==> config.mk <==
export PLATFORM = asap7
export DESIGN_NAME = axis_sniffer_window_ctrl
export DESIGN_NICKNAME = d
export VERILOG_FILES = /design/src/rtl/sniffer_pkg.sv /design/src/rtl/sniffer_window_timer.sv /design/src/rtl/axis_sniffer_window_ctrl.sv
export SDC_FILE = /design/constraint.sdc
export NUM_CORES = 1
export LEC_CHECK = 0
export BUFFER_PORTS_ARGS = -buffer_cell BUFx2_ASAP7_75t_R
export CORE_ASPECT_RATIO = 2
export CORE_MARGIN = 3
export CORE_UTILIZATION = 44
export CORNER = BC
export CTS_BUF_LIST = BUFx8_ASAP7_75t_R BUFx16f_ASAP7_75t_R
export DETAILED_ROUTE_END_ITERATION = 12
export GPL_TIMING_DRIVEN = 0
export PLACE_DENSITY = 0.67
export SLEW_MARGIN = 10
export SYNTH_ARGS = -nofsm -noshare
export SYNTH_HDL_FRONTEND = slang
export SYNTH_HIERARCHICAL = 1
export SYNTH_MINIMUM_KEEP_SIZE = 0
export SYNTH_SLANG_ARGS = --single-unit
==> constraint.sdc <==
# times in ps, capacitances in fF
create_clock -name clk -period 367 [get_ports clk]
set_clock_uncertainty 10 [all_clocks]
set_input_delay 55.05 -clock clk [delete_from_list [all_inputs] [get_ports clk]]
set_output_delay 55.05 -clock clk [all_outputs]
set_load 1 [all_outputs]
==> src/rtl/sniffer_pkg.sv <==
// rtl/sniffer_pkg.sv - shared types and constants for the bus sniffer window controller
package sniffer_pkg;

    typedef enum logic [1:0] {
        IDLE    = 2'd0,
        ARMED   = 2'd1,
        MEASURE = 2'd2
    } state_t;

    localparam int DEFAULT_DATA_WIDTH    = 256;
    localparam int DEFAULT_COUNTER_WIDTH = 32;
    localparam int BIT_SHIFT             = $clog2(DEFAULT_DATA_WIDTH);

    // Result snapshot as seen by the register-interface block
    typedef struct packed {
        logic [DEFAULT_COUNTER_WIDTH-1:0]           beat;
        logic [DEFAULT_COUNTER_WIDTH-1:0]           stall;
        logic [DEFAULT_COUNTER_WIDTH+BIT_SHIFT-1:0] bits;
    } result_t;

endpackage

==> src/rtl/sniffer_window_timer.sv <==
// rtl/sniffer_window_timer.sv - loadable window down-counter with last-cycle flag
module sniffer_window_timer #(
    parameter int COUNTER_WIDTH = 32
) (
    input  logic                     clk,
    input  logic                     reset,
    input  logic                     load,
    input  logic                     en,
    input  logic [COUNTER_WIDTH-1:0] win_len,
    output logic                     last_cycle
);

    logic [COUNTER_WIDTH-1:0] cyc_left;

    // Load win_len-1 (a zero length behaves as one cycle); otherwise count down and park at zero
    always_ff @(posedge clk) begin
        if (reset) begin
            cyc_left <= '0;
        end else if (load) begin
            cyc_left <= (win_len == '0) ? '0 : win_len - 1'b1;
        end else if (en && (cyc_left != '0)) begin
            cyc_left <= cyc_left - 1'b1;
        end
    end

    assign last_cycle = (cyc_left == '0);

endmodule

==> src/rtl/axis_sniffer_window_ctrl.sv <==
// rtl/axis_sniffer_window_ctrl.sv - bandwidth measurement window sequencer for a tapped stream
module axis_sniffer_window_ctrl
    import sniffer_pkg::*;
#(
    parameter int DATA_WIDTH    = DEFAULT_DATA_WIDTH,
    parameter int COUNTER_WIDTH = DEFAULT_COUNTER_WIDTH,
    parameter int CLK_FREQ      = 200000000
) (
    input  logic                                         clk,
    input  logic                                         reset,
    input  logic                                         start,
    input  logic                                         stop,
    input  logic                                         continuous,
    input  logic                                         trigger_on_valid,
    input  logic [COUNTER_WIDTH-1:0]                     win_len,
    input  logic                                         tap_valid,
    input  logic                                         tap_ready,
    output logic                                         busy,
    output logic                                         result_valid,
    output logic [COUNTER_WIDTH-1:0]                     beat_count,
    output logic [COUNTER_WIDTH-1:0]                     stall_count,
    output logic [COUNTER_WIDTH+$clog2(DATA_WIDTH)-1:0]  bit_count,
    output logic [COUNTER_WIDTH-1:0]                     min_beats,
    output logic [COUNTER_WIDTH-1:0]                     max_beats,
    output logic [COUNTER_WIDTH-1:0]                     window_count
);

    localparam int SHIFT = $clog2(DATA_WIDTH);
    localparam logic [COUNTER_WIDTH-1:0] ALL_ONES = '1;

    if (((DATA_WIDTH & (DATA_WIDTH - 1)) != 0) || (CLK_FREQ <= 0)) begin : g_param_check
        $error("axis_sniffer_window_ctrl: DATA_WIDTH must be a power of 2 and CLK_FREQ positive");
    end

    state_t                   state, state_next;
    logic                     cont_r;
    logic                     stop_pending;
    logic [COUNTER_WIDTH-1:0] beat_acc, stall_acc;
    logic [COUNTER_WIDTH-1:0] new_beat, new_stall;
    logic                     accept_start, window_cycle, finish, timer_load, stop_set;
    logic                     last_cycle;

    sniffer_window_timer #(
        .COUNTER_WIDTH(COUNTER_WIDTH)
    ) u_timer (
        .clk        (clk),
        .reset      (reset),
        .load       (timer_load),
        .en         (window_cycle),
        .win_len    (win_len),
        .last_cycle (last_cycle)
    );

    assign new_beat  = beat_acc  + COUNTER_WIDTH'(tap_valid & tap_ready);
    assign new_stall = stall_acc + COUNTER_WIDTH'(tap_valid & ~tap_ready);

    // State register
    always_ff @(posedge clk) begin
        if (reset) begin
            state <= IDLE;
        end else begin
            state <= state_next;
        end
    end

    // Next state and per-cycle control strobes
    always_comb begin
        state_next   = state;
        accept_start = 1'b0;
        window_cycle = 1'b0;
        finish       = 1'b0;
        timer_load   = 1'b0;
        stop_set     = 1'b0;
        case (state)
            IDLE: begin
                if (start && !stop) begin
                    accept_start = 1'b1;
                    timer_load   = 1'b1;
                    state_next   = trigger_on_valid ? ARMED : MEASURE;
                end
            end
            ARMED: begin
                if (stop) begin
                    state_next = IDLE;
                end else if (tap_valid) begin
                    window_cycle = 1'b1;
                    if (last_cycle) begin
                        finish = 1'b1;
                        if (cont_r) begin
                            timer_load = 1'b1;
                            state_next = MEASURE;
                        end else begin
                            state_next = IDLE;
                        end
                    end else begin
                        state_next = MEASURE;
                    end
                end
            end
            MEASURE: begin
                window_cycle = 1'b1;
                if (last_cycle) begin
                    finish = 1'b1;
                    if (cont_r && !stop && !stop_pending) begin
                        timer_load = 1'b1;
                    end else begin
                        state_next = IDLE;
                    end
                end else begin
                    stop_set = stop;
                end
            end
            default: state_next = IDLE;
        endcase
    end

    // Accumulators, result latching and cross-window statistics
    always_ff @(posedge clk) begin
        if (reset) begin
            cont_r       <= 1'b0;
            stop_pending <= 1'b0;
            beat_acc     <= '0;
            stall_acc    <= '0;
            result_valid <= 1'b0;
            beat_count   <= '0;
            stall_count  <= '0;
            min_beats    <= ALL_ONES;
            max_beats    <= '0;
            window_count <= '0;
        end else begin
            result_valid <= finish;
            if (accept_start) begin
                cont_r       <= continuous;
                beat_acc     <= '0;
                stall_acc    <= '0;
                min_beats    <= ALL_ONES;
                max_beats    <= '0;
                window_count <= '0;
            end
            if (state_next == IDLE) begin
                stop_pending <= 1'b0;
            end else if (stop_set) begin
                stop_pending <= 1'b1;
            end
            if (window_cycle) begin
                if (finish) begin
                    beat_acc    <= '0;
                    stall_acc   <= '0;
                    beat_count  <= new_beat;
                    stall_count <= new_stall;
                    if (new_beat < min_beats) begin
                        min_beats <= new_beat;
                    end
                    if (new_beat > max_beats) begin
                        max_beats <= new_beat;
                    end
                    if (window_count != ALL_ONES) begin
                        window_count <= window_count + 1'b1;
                    end
                end else begin
                    beat_acc  <= new_beat;
                    stall_acc <= new_stall;
                end
            end
        end
    end

    assign busy      = (state != IDLE);
    assign bit_count = (COUNTER_WIDTH + SHIFT)'(beat_count) << SHIFT;

endmodule

Yosys cells after proc, flatten, opt, wreduce, memory -nomap -nowiden
Cells that the tools add are included.
- register bits after elaboration: 261
- input port bits: 40
- add/sub/neg operators: 5
- order comparisons: 2
- equality and inequality tests: 3
- muxes and demuxes: 47
- bitwise operators: 3
- reductions and logical operators: 16
- operators by type and width (kind ; count):
    $mux W32 ; 20
    $logic_not A32 Y1 ; 2
    $sub A32 B1 Y32 const B ; 2
    $add A32 B1 Y32 ; 1
    $add A32 B1 Y32 const B ; 1
    $add A32 B32 Y32 ; 1
    $and A1 B32 Y32 ; 1
    $gt A32 B32 Y1 ; 1
    $lt A32 B32 Y1 ; 1
    $ne A32 B32 Y1 const B ; 1
    $not A1 Y32 ; 1
    $reduce_bool A32 Y1 ; 1
    $mux W2 ; 8
    $mux W1 ; 15
    $pmux W2 S3 ; 1
    $reduce_bool A2 Y1 ; 3
    $logic_and A1 B1 Y1 ; 4
    $logic_not A2 Y1 ; 2
    $pmux W1 S2 ; 2
    $pmux W1 S3 ; 1
    $eq A2 B1 Y1 const B ; 1
    $eq A2 B2 Y1 const B ; 1
    $logic_not A1 Y1 ; 2
    $reduce_and A2 Y1 ; 1
    2 further kinds ; 2

Depth between registers and ports, before layout
Gate-level depths: netlist of the first run.
- depth after elaboration: 8
- depth in mapped cells: 16
- gate-level depth less buffers: 12

Modules after synthesis
Netlist of the first run, hierarchy kept.
- modules (own cells, without submodules) (module ; times used ; cells each ; area each (µm²) ; seq. area each (µm²)):
    axis_sniffer_window_ctrl ; 1 ; 1671 ; 200.883 ; 66.776
    sniffer_window_timer ; 1 ; 325 ; 39.789 ; 9.331

Worst setup path after synthesis of the first run
OpenSTA, ideal clock, no wires.
- kind: register to register
- start point: register stall_acc[1]
- end point: register stall_acc[31]
- library setup time: 14.9 ps
- arrival time: 387.6 ps
- required time: 342.1 ps
- path slack: -45.5 ps
- cell stages (with the launch flop): 13
- path through: DFFHQNx1 > OR4x1 > OR3x2 > OR5x1 > BUFx6f > OR5x1 > OR5x2 > OR3x2 > OR4x2 > OR2x2 > XNOR2x1 > OAI22x1 > AND2x4
- word-level cells in the longest chain between the ends: 3
- ends and longest elaborated chain (item ; RTL line ; RTL):
    start, declared ; axis_sniffer_window_ctrl.sv:38 ; logic [COUNTER_WIDTH-1:0] beat_acc, stall_acc;
    start signal, assigned ; axis_sniffer_window_ctrl.sv:162 ; stall_acc <= new_stall;
    $add A32 B32 Y32 ; axis_sniffer_window_ctrl.sv:55 ; assign new_stall = stall_acc + COUNTER_WIDTH'(tap_valid & ~tap_ready);
    $mux W32 ; axis_sniffer_window_ctrl.sv:146 ; if (finish) begin
    $mux W32 ; axis_sniffer_window_ctrl.sv:145 ; if (window_cycle) begin
No other way between the ends.
A chain may end at the register's enable or synchronous reset.

Worst setup path in the final report of the first run
- start point: register beat_acc[0]
- end point: register max_beats[31]
- word-level cells in the longest chain between the ends: 5
- ends and longest elaborated chain (item ; RTL line ; RTL):
    start, declared ; axis_sniffer_window_ctrl.sv:38 ;
    start signal, assigned ; axis_sniffer_window_ctrl.sv:161 ; beat_acc <= new_beat;
    $add A32 B1 Y32 * ; axis_sniffer_window_ctrl.sv:54 ; assign new_beat = beat_acc + COUNTER_WIDTH'(tap_valid & tap_ready);
    $gt A32 B32 Y1 ; axis_sniffer_window_ctrl.sv:154 ; if (new_beat > max_beats) begin
    $mux W32 * ; axis_sniffer_window_ctrl.sv:154 ;
    $mux W32 * ; axis_sniffer_window_ctrl.sv:146 ;
    $mux W32 * ; axis_sniffer_window_ctrl.sv:145 ;
    end signal, assigned ; axis_sniffer_window_ctrl.sv:155 ; max_beats <= new_beat;
    end, declared ; axis_sniffer_window_ctrl.sv:24 ; output logic [COUNTER_WIDTH-1:0] max_beats,
Every way passes the cells marked *; elsewhere a longest branch is shown, timed or not.

==> impl_metrics.csv, run 1 <==
group,metric,value,unit
global_routing,grt_use_total,10.1,%
routing,drt-total-wl,7.86,mm
sta,setup_ws,-57.4,ps
global_routing,grt-ovfl-total,0,
worst_hold_path,min_delay_worst_endpoint,"state[1]$_SDFF_PP0_",
run_status,violations,"negative setup slack",
routing,drcViolationCount,0,
yosys,yosysTopAreaCellShare,31.6,%
clocking,cts_buffers,15,
yosys,synth.ff_latch_count,261,
cells_and_area,area_delta_synth_final,16.5,%
yosys,ys_types,46,
die,initial_core_util,44.7,%
placement,place_inst,2478,
routing,post_drt_wl_per_cell,3.05,um
sta,worst_pin_slew,83.7,ps
clocking,clock_latency,69,ps
yosys,ys_seq_area_share,31.6,%
die,die_h,39.1,um
cells_and_area,finalNonFillerCells,2577,
cells_and_area,drive_gt1_share,43.2,%
routing,drt-pass1-iter-count,4,
worst_hold_path,min_path_type,"in -> reg",
cells_and_area,diodes,0,
die,row_count,121,
pwr,clockPowerShare,34.7,%
worst_setup_path,cp-end-kind,"register",
clocking,cts_tree,"done",
yosys,yosys.area.top_type,"DFFHQNx1",
sta,max_slew_margin,73.9,%
worst_setup_path,worstReg2RegEnd,"max_beats[31]$_SDFF_PP0_",
die,fp.dieW,22.5,um
worst_setup_path,cp.required,418,ps
clocking,root_buffer,"BUFx8",
clocking,h-tree-depth,1,
cells_and_area,num-nets-final,2366,
worst_hold_path,hold_start,"trigger_on_valid",
worst_setup_path,path_class,"reg -> reg",
die,ios,242,
routing,antenna_left,0,
routing,vias_per_cell,7.83,
yosys,synth_area_leaders,"DFFHQNx1 (32%), AO21x1 (5.7%), XNOR2x2 (5.0%)",
pwr,p_sw,683,uW
yosys,synth_cells,1996,
sta,setup_viol,64,
yosys,synth_warnings,33,
sta,holdWs,6.07,ps
pwr,power.density,8550,nW/um^2
pwr,internal-power,1.72,mW
placement,routabilityCongestion,0.616,
worst_setup_path,r2r_start,"beat_acc[0]$_SDFFE_PP0P_",
sta,fmaxAchievable,2.36,GHz
global_routing,grt_pass1_vias,18520,
sta,rsz0062_at_grt,"yes",
worst_setup_path,startpoint_type,"register",
sta,finalCritPeriodShare,116,%
worst_setup_path,cp.arrival,476,ps
die,die_area,881,um^2
routing,vias,20170,
placement,hpwl,6.27,mm
run_status,outcome,"finished, violations left",
global_routing,grt_pass1_wl,11.1,mm
clocking,clock_path_buffers,3,
pwr,finalPower,2.40,mW
pwr,p_leak,208,nW
yosys,netlist_area,241,um^2
worst_setup_path,ff2ff_path_depth,15,
worst_setup_path,cp_max_fo,6,
pwr,switching_share,28.5,%
global_routing,grt_max_degree,27,
routing,drtIter0Drc,403,
sta,setup_tns,-3251,ps
die,core_area,538,um^2
pwr,pwr-share-seq,47.2,%
worst_setup_path,reg2reg_slack,-57,ps
placement,io_buffers,233,
sta,drv_slew,0,
sta,hold_violations,0,
yosys,avgSynthCellArea,0.121,um^2
worst_hold_path,min_delay_path_depth,3,
sta,period_needed,424,ps
pwr,ir_drop,9410,uV
pwr,p_comb_share,18.2,%
clocking,cts.sinks,261,
clocking,path_clk_slew,16,ps
job,cap_violations,0,
==> placed cells by master (no fill, tap or decap), types with 21 or more instances in the layout <==
master / n
BUFx3: 73
AO21x1: 156
OA21x2: 103
OA211x2: 83
BUFx2: 368
AND2x2: 95
OR2x2: 64
INVx1: 253
BUFx6f: 22
OAI21x1: 29
NAND2x1: 93
OR5x1: 21
DFFHQNx1: 253
OR4x1: 81
AND3x1: 62
AOI21x1: 39
AND4x1: 22
XNOR2x2: 75
AO32x1: 60
NOR2x1: 65
OR3x1: 103
==> metal layers <==
| layer | track usage, % | routed length (um) |
|---|---|---|
| M2 | 16.3 | 2200 |
| M3 | 25.1 | 4450 |
| M4 | 3.05 | 725 |
| M5 | 3.85 | 484 |
| M6 | 0 | 0 |
| M7 | 0 | 3 |
==> layout make-up <==
type / count / area (um^2)
Sequential cell: 261 / 76.2
Multi-Input combinational cell: 1318 / 142
Tie cell: 8 / 0.350
Fill cell: 2848 / 258
Tap cell: 242 / 7.06
Clock buffer: 18 / 5.19
Inverter: 253 / 11.1
Timing Repair Buffer: 309 / 24.3
Buffer: 160 / 13.1
Clock inverter: 8 / 0.904
==> power by group through the flow <==
stage	registers, mW	clock network [mW]	logic, mW
finish	1.13	0.832	0.436
global route	1.13	0.863	0.448
CTS	1.13	0.835	0.419
detailed placement	1.17	0	0.413
global placement	1.17	0	0.410
floorplan	1.17	0	0.330
==> critical path: stages, from the launching register on <==
cell and delay [ps]:
DFFHQNx1 35, BUFx3 16, OR3x2 31, OR4x2 40, BUFx3 17, OR5x2 47, AND3x1 19, OA211x2 22
OR4x1 26, AO32x1 23, AO222x2 36, OA211x2 27, BUFx6f 17, BUFx12f 15, AO21x1 17, OA21x2 12
==> per-stage QoR <==
stage	worst slack [ps]	util, %	instance area [um^2]
2_1_floorplan	-38.5	-	242
3_3_place_gp	-90.7	49.4	266
3_5_place_dp	-91.7	49.4	266
4_1_cts	-50.3	51.5	277
5_1_grt	-58.9	52.1	280
6_report	-57.4	52.1	280
==> state kept, by name, indices dropped and copies added, names as in the netlist <==
signal and count:
beat_acc 32, beat_count 32, cont_r 1, max_beats 32, min_beats 32, result_valid 1
stall_acc 32, stall_count 32, state 2, stop_pending 1, u_timer/cyc_left 32, window_count 32
==> synthesized netlist by cell type (all sizes together) <==
cell,n
OR4,89
INV,253
AO211,3
OAI21,29
OR2,66
AO21,157
AND3,62
OA22,5
DFFHQN,261
AOI221,6
AO221,10
OAI22,6
NAND3,12
AOI21,39
AOI211,8
AO222,4
AO31,11
AO22,10
XNOR2,78
TIELO,1
NAND2,95
BUF,163
OA211,83
OA21,103
NOR3,12
XOR2,10
OR3,114
OA221,3
MAJ,8
AND4,26
OR5,23
AND5,15
AO33,2
NOR2,65
AND2,99
AO32,60
AOI22,3
OA31,2
==> logic make-up (layout without fill, tap and decap cells) <==
kind of cell / Yosys count / after routing / share of synthesized area [%]
flops: 261 / 261 / 31.6
buf+inv: 416 / 748 / 9.80
other cells: 1 / 8 / 0.0182
xor+xnor: 88 / 88 / 5.88
simple gates: 678 / 678 / 26.6
compound gates: 544 / 544 / 25.6
fa+ha+maj: 8 / 8 / 0.436
==> what timing repair did <==
item | 4_1_cts | 5_1_grt
setup buffers | 39 | 30
hold buffers | 1 | 0
endpoints found under the setup margin | 110 | 80
gates cloned | 2 | 4
pin swaps | 32 | 42
gates resized for setup | 34 | 28
hold endpoints to repair | 1 | 0
==> worst max-delay path by stage <==
stage	slack, ps	endpoint	cells past startpoint	startpoint
final	-57	max_beats[31]$_SDFF_PP0_	15	beat_acc[0]$_SDFFE_PP0P_
after global routing	-59	min_beats[9]$_SDFF_PP1_	15	beat_acc[0]$_SDFFE_PP0P_
after CTS	-50	max_beats[31]$_SDFF_PP0_	17	beat_acc[12]$_SDFFE_PP0P_
after detailed placement	-92	max_beats[26]$_SDFF_PP0_	15	tap_valid
after global placement	-91	max_beats[26]$_SDFF_PP0_	15	tap_valid
after floorplan	-38	stall_count[31]$_SDFFE_PP0P_	12	stall_acc[1]$_SDFFE_PP0P_
Note: power is estimated with default switching activity, not from simulation.
==> inputs of run 2 (changes only) <==
--- a/config.mk
+++ b/config.mk
@@ -5,6 +5,7 @@
 export SDC_FILE = /design/constraint.sdc
 export NUM_CORES = 1
 export LEC_CHECK = 0
+export ABC_AREA = 1
 export BUFFER_PORTS_ARGS = -buffer_cell BUFx2_ASAP7_75t_R
 export CORE_ASPECT_RATIO = 2
 export CORE_MARGIN = 3
==> run 2 against run 1 <==
Hold slack worse by 1.8 ps. Largest power group unchanged. Non-clock buffer count is 44 higher. Via count is 8.5% higher. Design area is 20% higher. The run still ends with negative setup slack unresolved. Critical path depth is 3 higher. Highest routed layer unchanged. Die area is 14% higher. Largest cell class unchanged.
==> impl_metrics.csv, run 2 <==
group,metric,value,unit
yosys,synth_cells,2425,
global_routing,grt-ovfl-total,0,
die,initial_core_util,44.4,%
routing,drcViolationCount,0,
global_routing,grt_max_degree,28,
cells_and_area,drive_gt1_share,36.2,%
die,die_h,41.9,um
yosys,yosysTopAreaCellShare,26.8,%
clocking,cts.sinks,261,
yosys,netlist_area,284,um^2
clocking,h-tree-depth,1,
global_routing,grt_pass1_vias,20980,
sta,hold_violations,0,
placement,io_buffers,232,
sta,setup_ws,-23.0,ps
pwr,finalPower,2.33,mW
cells_and_area,final_cell_mix,"BUFx2 (348), INVx1 (339), NAND2x1 (270)",
sta,period_needed,390,ps
yosys,ys_types,41,
yosys,post-synth-top-count-cell,"INVx1",
sta,worst_pin_slew,90.7,ps
routing,post_drt_wl_per_cell,2.70,um
global_routing,m2_usage,16.0,%
cells_and_area,num-nets-final,2860,
routing,drtIter0Drc,295,
global_routing,grt_pass1_wl,12.1,mm
routing,drt-pass1-iter-count,4,
cells_and_area,postLayoutCellArea,337,um^2
yosys,ys.flop_type,"DFFHQNx1",
global_routing,grt.m3_usage,23.4,%
clocking,cts_tree,"done",
sta,rsz0062_at_grt,"yes",
die,core_area,639,um^2
pwr,ir_drop,5120,uV
clocking,clock_latency,73,ps
worst_setup_path,cp.required,408,ps
worst_setup_path,cp-end-kind,"register",
sta,drv_slew,0,
yosys,synth_warnings,33,
routing,vias,21893,
placement,hpwl,6.77,mm
global_routing,busiest_layer,"M3",
placement,routabilityCongestion,0.612,
clocking,cts_buffers,15,
cells_and_area,area_delta_synth_final,18.7,%
job,cap_violations,0,
yosys,ys_async_sr_fraction,0,%
die,die_area,1000,um^2
yosys,ys_seq_area_share,26.8,%
worst_setup_path,startpoint_type,"register",
sta,finalCritPeriodShare,106,%
die,ios,242,
routing,antenna_left,0,
pwr,p_leak,242,nW
sta,setup_tns,-931,ps
cells_and_area,post-route-util,52.7,%
worst_setup_path,cp.arrival,431,ps
run_status,outcome,"finished, violations left",
worst_setup_path,cp_max_fo,10,
global_routing,grtUsagem4,2.96,%
pwr,power.density,6910,nW/um^2
yosys,avgSynthCellArea,0.117,um^2
global_routing,grt_use_total,9.59,%
clocking,clock_path_buffers,3,
routing,drt-total-wl,8.35,mm
yosys,synth_common_cells,"INVx1 (351), NAND2x1 (296), NOR2x1 (285), DFFHQNx1 (261), AOI21x1 (152)",
die,row_count,132,
routing,vias_per_cell,7.08,
run_status,violations,"negative setup slack",
die,fp.dieW,24.0,um
sta,setup_viol,62,
yosys,synth_area_leaders,"DFFHQNx1 (27%), NAND2x1 (9.1%), NOR2x1 (8.8%)",
clocking,root_buffer,"BUFx8",
worst_hold_path,min_path_type,"in -> reg",
yosys,synth.ff_latch_count,261,
cells_and_area,final_common_cell,"BUFx2",
sta,fmaxAchievable,2.56,GHz
placement,dpl-instance-area,309,um^2
clocking,path_clk_slew,28,ps
yosys,yosys.area.top_type,"DFFHQNx1",
worst_setup_path,path_class,"reg -> reg",
sta,max_slew_margin,71.6,%
cells_and_area,diodes,0,
run 2: logic make-up after synthesis:
kind of cell    count (synthesis)  share of synthesized area, %
simple gates                  986                          35.4
buf+inv                       501                          9.43
flops                         261                          26.8
xor+xnor                       86                          4.86
compound gates                583                          23.1
other cells                     1                        0.0154
fa+ha+maj                       7                         0.324
run 2: routing by layer:
metal  share of wire (%)  routed length [um]
M7                 0.048                   4
M6                     0                   0
M5                   5.2                 436
M4                   8.8                 734
M3                    56                4700
M2                    30                2480
run 2: final cells by class:
type                    count  area (um^2)
plain buffers             142         12.8
clock buffers              16         4.69
clock inverters            10         1.05
fillers                  3313          302
inverters                 359         16.1
multi-input cells        1662          187
flip-flops and latches    261         76.3
well taps                 264         7.70
tie cells                   8        0.350
repair buffers            371         30.9
run 2: critical path, cell delays in order (launching register included):
cell and delay [ps]:
DFFHQNx1 51, NOR2x1 17, NAND2x1 15, NOR2x1 16
INVx1 14, NOR2x2 17, NAND2x2 14, OAI21x1 13
NAND2x2 19, XOR2x2 30, OAI21x1 16, NOR2x2 17
NAND2x1 10, NAND2x1 15, NOR2x2 15, NAND2x2 20
BUFx6f 22, NAND3x1 10, AOI21x1 9
run 2: power breakdown:
group	internal [mW]	switching, mW	leakage, nW
Clock	0.378	0.426	5.31
Sequential	1.10	0.0209	42.2
Combinational	0.145	0.259	195
run 2: per-stage QoR:
stage / std cells / setup slack, ps / hold slack [ps]
3_3_place_gp: 2928 / -95.8 / 26.0
4_1_cts: 3059 / -8.44 / 0.214
2_1_floorplan: 2432 / -5.53 / 25.1
3_5_place_dp: 2928 / -99.2 / 26.7
5_1_grt: 3093 / -24.2 / 1.37
6_report: 3093 / -23.0 / 4.23
run 2: final timing paths:
check | start | to | slack [ps] | cells past startpoint
worst max register to register | beat_acc[12]$_SDFFE_PP0P_ | max_beats[28]$_SDFF_PP0_ | -23 | 18
worst min register to register | window_count[17]$_SDFF_PP0_ | window_count[17]$_SDFF_PP0_ | 27 | 1
worst min-delay path | win_len[0] | u_timer/cyc_left[0]$_SDFFE_PP0P_ | 4 | 4
worst max-delay path | beat_acc[12]$_SDFFE_PP0P_ | max_beats[28]$_SDFF_PP0_ | -23 | 18
run 2: repair_timing:
item / CTS / global route
pin swaps: 59 / 49
setup buffers: 90 / 35
hold buffers: 5 / 1
cloned: 10 / 0
hold endpoints to repair: 4 / 1
resized for setup: 131 / 47
endpoints found under the setup margin: 146 / 95
==> inputs of run 3 (changes only) <==
--- a/config.mk
+++ b/config.mk
@@ -12,9 +12,11 @@
 export CORE_UTILIZATION = 44
 export CORNER = BC
 export CTS_BUF_LIST = BUFx8_ASAP7_75t_R BUFx16f_ASAP7_75t_R
+export CTS_CLUSTER_SIZE = 25
 export DETAILED_ROUTE_END_ITERATION = 12
 export GPL_TIMING_DRIVEN = 0
 export PLACE_DENSITY = 0.67
+export RECOVER_POWER = 25
 export SLEW_MARGIN = 10
 export SYNTH_ARGS = -nofsm -noshare
 export SYNTH_HDL_FRONTEND = slang
==> run 3 against run 2 <==
Wire length down 0.32%. The flow still finishes with violations (negative setup slack). Largest power group unchanged. Via count down 0.77%. Die area unchanged. Total power down 0.18%. Highest routed layer is now M5.
==> impl_metrics.csv, run 3 (synthesis gave the netlist of run 2 again) <==
group,metric,value,unit
sta,setup_ws,-13.2,ps
placement,io_buffers,232,
global_routing,grt_pass1_vias,20983,
die,die_h,41.9,um
routing,vias,21725,
routing,drtIter0Drc,245,
cells_and_area,num-nets-final,2853,
die,row_count,132,
die,core_area,639,um^2
clocking,root_buffer,"BUFx8",
sta,hold_violations,0,
routing,vias_per_cell,7.04,
clocking,h-tree-depth,1,
clocking,cts.sinks,261,
routing,drcViolationCount,0,
die,fp.dieW,24.0,um
clocking,path_clk_slew,20,ps
global_routing,grt_pass1_wl,12.1,mm
cells_and_area,fillers,3315,
worst_setup_path,cp.arrival,422,ps
global_routing,grt_use_total,9.58,%
pwr,p_leak,239,nW
sta,setup_viol,63,
cells_and_area,postLayoutCellArea,334,um^2
die,die_area,1000,um^2
job,cap_violations,0,
placement,hpwl,6.77,mm
clocking,clock_path_buffers,3,
worst_setup_path,cp-endpoint,"max_beats[28]$_SDFF_PP0_",
pwr,finalPower,2.32,mW
placement,pre_cts_slack,-99.2,ps
routing,drt-pass1-iter-count,4,
cells_and_area,area.sequential,76.3,um^2
cells_and_area,multiInputGateArea,186,um^2
placement,routabilityCongestion,0.612,
run_status,violations,"negative setup slack",
cells_and_area,final_cell_mix,"BUFx2 (349), INVx1 (342), NAND2x1 (269)",
global_routing,grt_max_degree,26,
sta,rsz0062_at_grt,"yes",
worst_setup_path,cp-end-kind,"register",
worst_setup_path,reg2reg_slack,-13,ps
cells_and_area,diodes,0,
worst_setup_path,worstReg2RegEnd,"max_beats[28]$_SDFF_PP0_",
worst_setup_path,cp.required,408,ps
worst_setup_path,startpoint_type,"register",
die,ios,242,
placement,place_inst,2928,
sta,holdWs,3.23,ps
sta,worst_pin_slew,89.4,ps
worst_setup_path,cp_max_fo,10,
sta,period_needed,380,ps
worst_setup_path,cp-startpoint,"beat_acc[14]$_SDFFE_PP0P_",
sta,finalCritPeriodShare,104,%
run_status,outcome,"finished, violations left",
cells_and_area,post-route-util,52.3,%
cells_and_area,drive_gt1_share,35.7,%
worst_setup_path,path_class,"reg -> reg",
clocking,cts_tree,"done",
worst_setup_path,ff2ff_path_depth,19,
pwr,ir_drop,5020,uV
die,initial_core_util,44.4,%
cells_and_area,final_common_cell,"BUFx2",
clocking,clock_latency,69,ps
placement,dpl-instance-area,309,um^2
sta,setup_tns,-470,ps
sta,fmaxAchievable,2.63,GHz
cells_and_area,area_delta_synth_final,17.8,%
pwr,power.density,6950,nW/um^2
sta,drv_slew,0,
clocking,cts_buffers,15,
cells_and_area,finalNonFillerCells,3086,
routing,drt-total-wl,8.32,mm
global_routing,grt-ovfl-total,0,
routing,antenna_left,0,
routing,post_drt_wl_per_cell,2.70,um
worst_setup_path,r2r_start,"beat_acc[14]$_SDFFE_PP0P_",
sta,max_slew_margin,72.1,%
worst_hold_path,min_delay_path_depth,3,
worst_hold_path,min_path_type,"in -> reg",
==> run 3: area by class of cell <==
class	count	area share (%)
buffer	142	3.75
clock buffer	18	1.47
clock inverter	8	0.188
inverter	359	4.80
multi-input combinational	1662	55.7
sequential	261	22.8
tap	264	2.30
tie	8	0.105
timing repair buffer	364	8.89
==> run 3: worst min path at each step <==
stage | startpoint | endpoint | slack, ps
2_1_floorplan | window_count[17]$_SDFF_PP0_ | window_count[17]$_SDFF_PP0_ | 25
3_3_place_gp | window_count[17]$_SDFF_PP0_ | window_count[17]$_SDFF_PP0_ | 26
3_5_place_dp | window_count[17]$_SDFF_PP0_ | window_count[17]$_SDFF_PP0_ | 27
4_1_cts | win_len[18] | u_timer/cyc_left[18]$_SDFFE_PP0P_ | 1
5_1_grt | continuous | cont_r$_SDFFE_PP0P_ | 0.8
6_report | continuous | cont_r$_SDFFE_PP0P_ | 3
==> run 3: what timing repair did <==
| action | in CTS | in global routing |
|---|---|---|
| endpoints found under the setup margin | 146 | 91 |
| gates resized for setup | 141 | 20 |
| cloned | 9 | 1 |
| endpoints found under the hold margin | 6 | 0 |
| hold buffers | 6 | 0 |
| setup buffers | 92 | 24 |
| pin swaps | 64 | 42 |
==> run 3: metal layers <==
layer / vias to the layer above / wire [um] / global-route usage (%)
M1: 8539 / - / -
M2: 11975 / 2460 / 16.1
M3: 1018 / 4710 / 23.5
M4: 193 / 738 / 2.94
M5: 0 / 411 / 3.27
M6: 0 / 0 / 0
M7: - / 0 / 0
==> run 3: critical path, cell delays in order (launching register included) <==
cell and delay, ps:
DFFHQNx1 38, BUFx3 18, NOR2x1 13, NAND2x1 15
NOR2x1 14, INVx1 14, NOR2x2 16, NAND2x2 14
OAI21x1 12, NAND2x2 19, XOR2x2 30, OAI21x1 14
NOR2x2 14, NAND2x1 9, NAND2x1 15, NOR2x2 16
NAND2x2 21, BUFx6f 23, NAND3x1 10, AOI21x1 9
==> run 3: where the power goes <==
group | switching [mW] | internal, mW | leakage, nW
registers | 0.0208 | 1.10 | 42.2
logic | 0.258 | 0.145 | 192
clock network | 0.415 | 0.385 | 5.27
total | 0.695 | 1.63 | 239
